**src/rtl/pipeline_ctrl.sv**
```systemverilog
// Hazard and sequencing controller for the five-stage RV32I pipeline.
// Strobes are combinational from state and inputs; state and counters are registered.
module pipeline_ctrl (
  input  logic        clk,
  input  logic        rst,
  input  logic        icache_resp,
  input  logic        dcache_req,
  input  logic        dcache_resp,
  input  logic        ex_redirect,
  input  logic        idex_mem_read,
  input  logic [4:0]  idex_rd,
  input  logic [4:0]  ifid_rs1,
  input  logic [4:0]  ifid_rs2,
  output logic        pc_load,
  output logic        ifid_load,
  output logic        idex_load,
  output logic        exmem_load,
  output logic        memwb_load,
  output logic        ifid_rst,
  output logic        idex_rst,
  output logic        exmem_rst,
  output logic        memwb_rst,
  output logic [31:0] stall_count,
  output logic [31:0] flush_count
);

  typedef enum logic {RUN, DROP} state_t;

  state_t state;
  logic   mem_stall;
  logic   load_use;
  logic   redirect_take;

  assign mem_stall     = dcache_req & ~dcache_resp;
  assign load_use      = idex_mem_read & (idex_rd != '0) &
                         ((idex_rd == ifid_rs1) | (idex_rd == ifid_rs2));
  assign redirect_take = ~mem_stall & ex_redirect;

  always_comb begin
    pc_load    = 1'b0;
    ifid_load  = 1'b0;
    idex_load  = 1'b0;
    exmem_load = 1'b0;
    memwb_load = 1'b0;
    ifid_rst   = 1'b0;
    idex_rst   = 1'b0;
    exmem_rst  = 1'b0;
    memwb_rst  = 1'b0;
    if (rst) begin
      ifid_rst  = 1'b1;
      idex_rst  = 1'b1;
      exmem_rst = 1'b1;
      memwb_rst = 1'b1;
    end else if (mem_stall) begin
      // whole pipeline frozen; a pending redirect waits in ID/EX
    end else if (ex_redirect) begin
      pc_load    = 1'b1;
      ifid_rst   = 1'b1;
      idex_rst   = 1'b1;
      exmem_load = 1'b1;
      memwb_load = 1'b1;
    end else if (load_use) begin
      idex_rst   = 1'b1;
      exmem_load = 1'b1;
      memwb_load = 1'b1;
    end else if (state == DROP || !icache_resp) begin
      // a word returning in DROP is wrong-path and is discarded by the bubble
      ifid_rst   = 1'b1;
      idex_load  = 1'b1;
      exmem_load = 1'b1;
      memwb_load = 1'b1;
    end else begin
      pc_load    = 1'b1;
      ifid_load  = 1'b1;
      idex_load  = 1'b1;
      exmem_load = 1'b1;
      memwb_load = 1'b1;
    end
  end

  always_ff @(posedge clk) begin
    if (rst) begin
      state       <= RUN;
      stall_count <= '0;
      flush_count <= '0;
    end else begin
      if (!pc_load)
        stall_count <= stall_count + 32'd1;
      if (redirect_take)
        flush_count <= flush_count + 32'd1;
      if (!mem_stall && (ex_redirect || state == DROP))
        state <= icache_resp ? RUN : DROP;
    end
  end

endmodule

```
**config.mk**
```make
export PLATFORM = ihp-sg13g2
export DESIGN_NAME = pipeline_ctrl
export DESIGN_NICKNAME = d
export VERILOG_FILES = /design/src/rtl/pipeline_ctrl.sv
export SDC_FILE = /design/constraint.sdc
export NUM_CORES = 1
export LEC_CHECK = 0
export ABC_AREA = 1
export BUFFER_PORTS_ARGS = -buffer_cell sg13g2_buf_2
export CAP_MARGIN = 20
export CORE_MARGIN = 35
export CORE_UTILIZATION = 48
export DETAILED_ROUTE_END_ITERATION = 8
export GPL_ROUTABILITY_DRIVEN = 1
export PLACE_DENSITY = 0.8
export SYNTH_ARGS = -nofsm -noshare
export SYNTH_HDL_FRONTEND = slang
export SYNTH_SLANG_ARGS = --single-unit
```
**constraint.sdc**
```tcl
create_clock -name clk -period 2.06 [get_ports clk]
set_input_delay 0.103 -clock clk [delete_from_list [all_inputs] [get_ports clk]]
set_output_delay 0.103 -clock clk [all_outputs]
set_load 0.01 [all_outputs]
```
==> results of run 1 <==
what timing repair did:
action                                  CTS  global route
endpoints found under the setup margin    5            32
hold buffers                              1             0
gates resized for setup                   3            33
hold endpoints to repair                  1             0
setup buffers                            65            27
pin swaps                                 3            19
synth_stat cells, types with 3 or more instances:
master | instances | area (µm²)
sg13g2_a21oi_1 | 7 | 63.5
sg13g2_buf_1 | 10 | 72.6
sg13g2_dfrbpq_1 | 65 | 3180
sg13g2_inv_1 | 65 | 354
sg13g2_nand2_1 | 44 | 319
sg13g2_nand2b_1 | 3 | 27.2
sg13g2_nand3_1 | 9 | 81.6
sg13g2_nand4_1 | 15 | 163
sg13g2_nor2_1 | 81 | 588
sg13g2_nor2b_1 | 9 | 81.6
sg13g2_nor3_1 | 65 | 590
sg13g2_nor3_2 | 6 | 98.0
sg13g2_xnor2_1 | 6 | 87.1
sg13g2_xor2_1 | 4 | 58.1
registers in the layout, summed over array words and instances (netlist names):
name and count:
flush_count 32, state 1, stall_count 32
routing by layer:
layer,global-route usage,wire [µm],vias up,share of wire
Metal1,-,-,1815,-
Metal2,0.171,8470,1605,0.52
Metal3,0.0945,6640,181,0.41
Metal4,0.00327,1150,0,0.071
Metal5,0,0,-,0
path summary, 6_finish.rpt:
path | start | endpoint | slack (ns) | depth (start not counted)
hold / removal | dcache_req | state | 0.06 | 3
setup / recovery | flush_count[0] | flush_count[29] | -0.27 | 16
setup reg to reg | flush_count[0] | flush_count[29] | -0.27 | 16
hold reg to reg | stall_count[31] | stall_count[31] | 0.30 | 1
worst max-delay path, cell delays in order (launching register included):
cell	delay, ns
sg13g2_dfrbpq_2	0.19
sg13g2_nand2_2	0.06
sg13g2_nor3_2	0.11
sg13g2_nand4_1	0.18
sg13g2_nor3_2	0.14
sg13g2_buf_1	0.09
sg13g2_nand4_1	0.16
sg13g2_nor3_2	0.15
sg13g2_nand4_1	0.18
sg13g2_nor3_2	0.11
sg13g2_nand4_1	0.16
sg13g2_nor3_2	0.11
sg13g2_nand3_1	0.14
sg13g2_nor3_2	0.19
sg13g2_nand2_2	0.09
sg13g2_nand2b_2	0.04
sg13g2_nor2b_2	0.09
power by group:
part	internal (mW)	total (mW)	switching, mW
Combinational	0.0444	0.120	0.0756
Sequential	1.72	1.72	0.00280
Clock	0.606	0.984	0.378
cells in the final DEF, fill, tap and decap left out, types with 8 or more instances in the layout:
cell,synthesis,final
sg13g2_inv_1,65,75
sg13g2_buf_8,0,18
sg13g2_nor2_1,81,73
sg13g2_tiehi,1,65
sg13g2_nor2_2,0,8
sg13g2_nand2_1,44,41
sg13g2_dfrbpq_1,65,60
sg13g2_buf_1,10,90
sg13g2_nor3_2,6,16
sg13g2_nand4_1,15,15
sg13g2_nand3_1,9,9
sg13g2_nor3_1,65,55
sg13g2_buf_2,0,96
cells by family (layout without fill, tap and decap cells):
family,Yosys count,after routing
AOI/OAI and AO/OA,12,12
and+or+nand+nor,241,241
buffers and inverters,75,286
DFF,65,65
xor gates and xnor gates,10,10
other,1,65
final cells by class:
type | instances | area [µm²]
Fill cell | 556 | 3200
Sequential cell | 65 | 3190
Multi-Input combinational cell | 263 | 2440
Timing Repair Buffer | 189 | 1590
Tie cell | 65 | 472
Clock buffer | 17 | 392
Inverter | 65 | 363
Clock inverter | 15 | 81.6
==> impl.org, run 1 <==
** Timing
- Final Critical Period :: 2.33 ns
- Worst setup skew after layout :: approximately 0.0034 ns
- Number of max-slew violations in the final report :: 0
- Fmax :: approximately 0.43 GHz
- At the pin with the least slew margin, the transition time is around 0.24 ns.
- Setup repair after global routing could not meet its margin everywhere.
- Setup violations remaining at the end of the flow were counted as 11.
- Final Hold Fails :: 0
- Across all setup checks in the final design, the least slack found is -0.268 ns.
- Max-fanout violation count :: 1
- On the final layout, the worst hold slack is 0.0565 ns.
- The worst pin sits at a relative slew slack of 0.906.
- Dividing the final minimum period by the clock period gives 1.13.
- For the final routed database, the setup TNS stands at -1.55 ns.

** Synthesis
- Warnings, synthesis :: 1
- Post-synthesis compound-gate area fraction :: 0.0208
- Area share of xor/xnor cells in the synthesized design :: 0.0244
- For this run, the register share of the synthesized area comes to 0.536.
- In this run, synthesis produced a sequential element count of 65.
- In this run the mean area of a mapped cell was roughly 15 µm².
- Synthesized instance count :: just over 400
- Unique cell type count in the Yosys netlist :: 25
- Share of synthesized area spent on multiplexers :: 0
- By area, the combinational part of the netlist is dominated by simple AND/OR/NAND/NOR gates.
- Of the total synthesized cell area, the portion taken by AND, OR, NAND and NOR gates is 0.346.
- The cell area that synthesis handed to floorplanning was 5940 µm².
- Synth Flop Type :: sg13g2_dfrbpq_1

** Route
- Wirelength per Cell :: 23.9 µm
- Routed vias/inst :: 5.30
- The first detailed-routing pass took 4 iterations.
- Across all layers, the routed design uses 3601 vias.
- DRC violation count after routing :: 0
- DR iter-0 viols :: 231
- Wires add up to 16300 µm.
- Routed Antenna Nets :: 0

** Clock tree
- TritonCTS built the clock tree.
- Clock transition at the register clock pins on the worst setup and hold paths after CTS :: 0.03 ns
- Cts bufs inserted :: 17
- At the later pin of the worst-skew pair, clock insertion delay measures 0.33 ns.
- Clock Sink Count :: 65
- Number of H-tree branching levels :: 4
- CTS placed an instance of sg13g2_buf_4 at the clock tree root.
- The longest clock path from root to sink contains 2 buffers.

** Final layout
- Non-Filler Cell Area, Final :: roughly 8500 µm²
- Util after Layout :: 0.727
- After the flow finishes, the layout carries non-filler instances totaling around 680.
- The net count of the finished layout is 688.
- Fraction of final layout cells sized beyond drive strength 1 :: 0.236
- Layout overhead on the synthesized area :: 43.7%
- Diode insertion count for antenna repair :: 0

** Die
- In this run the standard cell core region covers 11700 µm².
- Row generation in the floorplan step produced 28 rows.
- For this floorplan the total number of well-tap instances is 0.
- The die is 181 µm wide.
- Die Height :: 181 µm
- Ports placed on the boundary :: 95
- The die covers between 30000 and 40000 µm².
- The initial utilization of the core area, before any placement, comes to 0.506.

** Global routing
- Summed over all layers, the global routing overflow is 0.
- The first global-routing pass estimated 24400 µm of wire.
- In the global route stage, overall resource usage came out at 0.0650.
- Number of antenna violations at the first check in global routing :: 0
- The number of global-route vias before repair is roughly 3.5k.
- Largest net degree at the start of global routing :: 17

** Power and ir drop
- In this run the power density over the cells is ~330 nW/µm².
- VDD IR max :: 5170 µV
- For this design the static power due to leakage is between 200 and 250 nW.
- Overall Power :: 2.83 mW

** Place
- Detailed placement HPWL :: about 11000 µm
- In this run, placement finished with an instance count of 584.
- Count of input and output buffers :: 94
- The congestion estimate from routability-driven global placement came to 0.596.
- At the placement stage, the worst setup path has a slack of -0.0431 ns.
- Total placed instance area :: 7430 µm²

** Run
- The tool flagged a number of max-cap violations equal to 0.

** Setup path
- For the worst setup path, the data arrival time is 2.54 ns.
- Along the worst path, the maximum fanout reaches 6.
- Data required time at the worst endpoint :: ~2.3 ns
- The worst setup path is captured at a register.
- The worst setup path is launched from a register.
- The worst setup path is of the register to register kind.

** Worst hold path
- The path class of the tightest hold or removal check is input pin to register.

** Outcome
- The run finished, with violations left.
- Failing checks :: fanout limit, setup timing
No activity file was read; power rests on OpenSTA's default activity.
==> inputs of run 2 (changes only) <==
==> constraint.sdc (replaced) <==
create_clock -name clk -period 2.06 [get_ports clk]
set_input_delay 0.103 -clock clk [delete_from_list [all_inputs] [get_ports clk]]
set_output_delay 0.103 -clock clk [all_outputs]
set_load 0.1 [all_outputs]
==> run 2 against run 1 <==
  * The run still ends with fanout limit, setup timing unresolved
  * Core utilization shrank 1.9 points
  * Clock power fell by 1%
  * Non-clock buffer count decreased by 25
  * Die area stayed put
  * Final area shrank 2.6%
  * Total power is 1.5% higher
  * First-iteration DRC count decreased by 22%
  * Combinational power is 43% higher
  * Register-to-register slack gained 0.16 ns
  * Fmax increased by 7.6%
  * Global-route usage is 0.85 points lower
  * Critical path depth down 1
  * Critical endpoint is now flush_count[30]
==> impl.org, run 2 (same netlist as run 1, synthesis figures left out) <==
** Outcome
- The flow ran to the end, but the final reports show violations.
- Failing checks :: fanout limit, setup timing

** Die
- The placeable core area was 11700 µm² (unchanged).
- Die ar. :: 32800 µm² (unchanged)
- Die Height :: 181 µm (unchanged)
- Number of tap cells added at floorplan :: 0 (unchanged)
- The starting density of the core came to 0.506 (unchanged).
- The width of the die came to 181 µm (unchanged).
- Placement Rows :: 28 (unchanged)
- Ports placed on the boundary :: 95 (unchanged)

** Route
- Routed signal wires occupy layers up through Metal4.
- Routed vias/inst :: 4.97 (-6.3%)
- Wire length on Metal3 :: 5640 µm (-15%)
- The total iterations of the first detailed-routing run was 4 (unchanged).
- DRC violation count after routing :: 0 (unchanged)
- Wire length on Metal2 :: 8530 µm (+0.68%)
- The via count is 3249 (-9.8%).
- The total length of routed Metal4 wires was 438 µm (-62%).
- The wire length reported by the detailed router is 14600 µm (-10%).
- The number of design-rule violations left by the first detailed-router iteration is 180 (-22%).
- The average wire per standard cell was 22.3 µm (-6.7%).
- The number of antenna-violating nets in the routed design was 0 (unchanged).

** Final layout
- Most common library cell in the layout ignoring fill and taps :: sg13g2_buf_2
- The share of cells above drive strength 1 came to 0.240 (+0.00442).
- Diode insertion count for antenna repair :: 0 (unchanged)
- The final non-filler cell area came to 8310 µm² (-2.6%).
- In the layout the commonest cells are sg13g2_buf_2, sg13g2_nor2_1, sg13g2_inv_1.
- Layout overhead on the synthesized area :: 39.9%
- The largest registers in the layout are flush_count x32, stall_count x32, state x1.
- Layout net count :: 663 (-3.6%)
- The post-layout utilization of the core came to 0.708 (-0.0192).

** Place
- The worst slack at placement is -0.0484 ns (-0.00532 ns).
- The weighted congestion reported at the end of routability-driven placement is 0.553 (-7.1%).
- The number of port buffers came to 94 (unchanged).
- The post-placement cell area is 7450 µm² (+0.29%).
- The half-perimeter wire length after placement is 11400 µm (-0.61%).

** Timing
- The number of setup violations in the final report was 5 (-6).
- The clock period minus worst slack is 2.16 ns (-0.164 ns).
- The final clock period utilization by the worst path was 1.05 (-0.0798).
- The post-route clock skew came to 0.00376 ns (+0.000390 ns).
- The max-fanout violation count is 1 (unchanged).
- The transition at the pin with the smallest max-transition slack is 0.231 ns (-0.00491 ns).
- The worst relative slew slack is 0.908 (+0.00196).
- Final Hold Fails :: 0 (unchanged)
- The smallest setup slack after layout came to -0.104 ns (+0.164 ns).
- The accumulated negative setup slack came to -0.330 ns (+1.22 ns).
- Number of max-slew violations in the final report :: 0 (unchanged)
- Setup repair after global routing could not meet its margin everywhere.
- The maximum clock frequency was 0.462 GHz (+7.6%).

** Setup path
- The worst setup path is captured at a register.
- Data arrival time of the critical path :: 2.37 ns (-0.17 ns)
- Register-to-Register Path Depth :: 15 (-1)
- Worst reg2reg setup slack :: -0.10 ns (+0.16 ns)
- Largest driver fanout on the critical path :: 5 (-1)
- Worst flop-to-flop path startpoint :: flush_count[1]
- RR Endpoint :: flush_count[30]
- The worst setup path is launched from a register.
- The endpoint required time on the critical path is 2.27 ns (about the same).
- The setup path with the least slack is of type register to register.

** Global routing
- Number of antenna violations at the first check in global routing :: 0 (unchanged)
- GRT Overall Usage :: 0.0564 (-0.00853)
- The overflow left after global routing was 0 (unchanged).
- Number of global-route vias before repair :: 3070 (-13%)
- Wire length of the first global-routing pass :: 21000 µm (-14%)
- Largest net degree at the start of global routing :: 17 (unchanged)

** Clock tree
- The clock network latency to the later pin of the worst-skew pair came to 0.33 ns (about the same).
- Clock transition at the register clock pins on the worst setup and hold paths after CTS :: 0.03 ns (about the same)
- The maximum count of clock buffers along a single path was 2 (unchanged).
- Cts bufs inserted :: 17 (unchanged)
- Root Driver :: sg13g2_buf_4
- The number of levels in the clock H-tree came to 4 (unchanged).
- The total clock sinks is 65 (unchanged).
- TritonCTS built the clock tree.

** Run
- Max Cap Violations :: 0 (unchanged)

** Worst hold path
- Cell count of the worst hold path :: 3 (unchanged)
- Min-Delay Startpoint :: dcache_req
- The worst hold path belongs to the class input pin to register.
- For hold timing, the worst endpoint is state.

** Power and ir drop
- The maximum ir drop on the vdd rail was 3290 µV (-36%).
- The cell area power density came to 345 nW/µm² (+4.2%).
- The static power due to leakage is 254 nW (+3.0%).
-- run 2: cell types whose count changed in the layout (fill, tap and decap cells not counted), moves of 6 or more --
cell | before | now
sg13g2_nor2_1 | 73 | 79
sg13g2_nor2_2 | 8 | 2
sg13g2_dfrbpq_2 | 5 | 13
sg13g2_dfrbpq_1 | 60 | 52
sg13g2_buf_1 | 90 | 67
-- run 2: layout make-up --
| type | count | area [µm²] |
|---|---|---|
| inverter | 65 | 363 |
| clock inverter | 15 | 81.6 |
| multi-input combinational | 263 | 2410 |
| sequential | 65 | 3210 |
| timing repair buffer | 164 | 1380 |
| tie | 65 | 472 |
| clock buffer | 17 | 392 |
| fill | 592 | 3430 |
-- run 2: per-stage QoR --
stage,hold WS (ns),power [mW],instances
finish,0.0408,2.87,654
global placement,0.263,1.90,579
floorplan,0.190,1.86,468
CTS,0.0279,2.89,635
detailed placement,0.276,1.91,579
global route,0.0301,2.97,654
-- run 2: critical path, stage by stage, from the launching register on --
cell             delay, ns
sg13g2_dfrbpq_2       0.19
sg13g2_nand2_2        0.07
sg13g2_nor3_2         0.10
sg13g2_nand4_1        0.16
sg13g2_nor3_2         0.12
sg13g2_nand4_1        0.17
sg13g2_nor3_2         0.11
sg13g2_nand4_1        0.15
sg13g2_nor3_2         0.13
sg13g2_nand4_1        0.18
sg13g2_nor3_2         0.11
sg13g2_nand3_1        0.14
sg13g2_nor3_2         0.18
sg13g2_buf_1          0.13
sg13g2_a21oi_2        0.05
sg13g2_nor2_1         0.06
-- run 2: where the power goes --
| group | internal [mW] | switching (mW) |
|---|---|---|
| Sequential | 1.72 | 0.00380 |
| Clock | 0.606 | 0.365 |
| Combinational | 0.0455 | 0.126 |
| Total | 2.37 | 0.495 |
-- run 2: worst max path at each step --
stage,startpoint,endpoint,slack [ns],depth (start not counted)
final,flush_count[1],flush_count[30],-0.10,15
after global routing,flush_count[1],flush_count[30],-0.26,15
after CTS,flush_count[1],flush_count[28],-0.02,15
after detailed placement,flush_count[0],flush_count[29],-0.05,15
after global placement,idex_rd[3],stall_count[9],0.04,23
after floorplan,flush_count[1],flush_count[29],-0.40,15
-- run 2: timing repair --
action,CTS,global route
pin swaps,1,10
gates resized for setup,0,11
setup endpoints to repair,3,15
setup buffers,22,26
hold buffers,2,0
endpoints found under the hold margin,3,0
-- run 2: layer usage --
layer	vias up	GRT usage
Metal5	-	0
Metal4	0	0
Metal3	72	0.0805
Metal2	1408	0.153
Metal1	1769	-
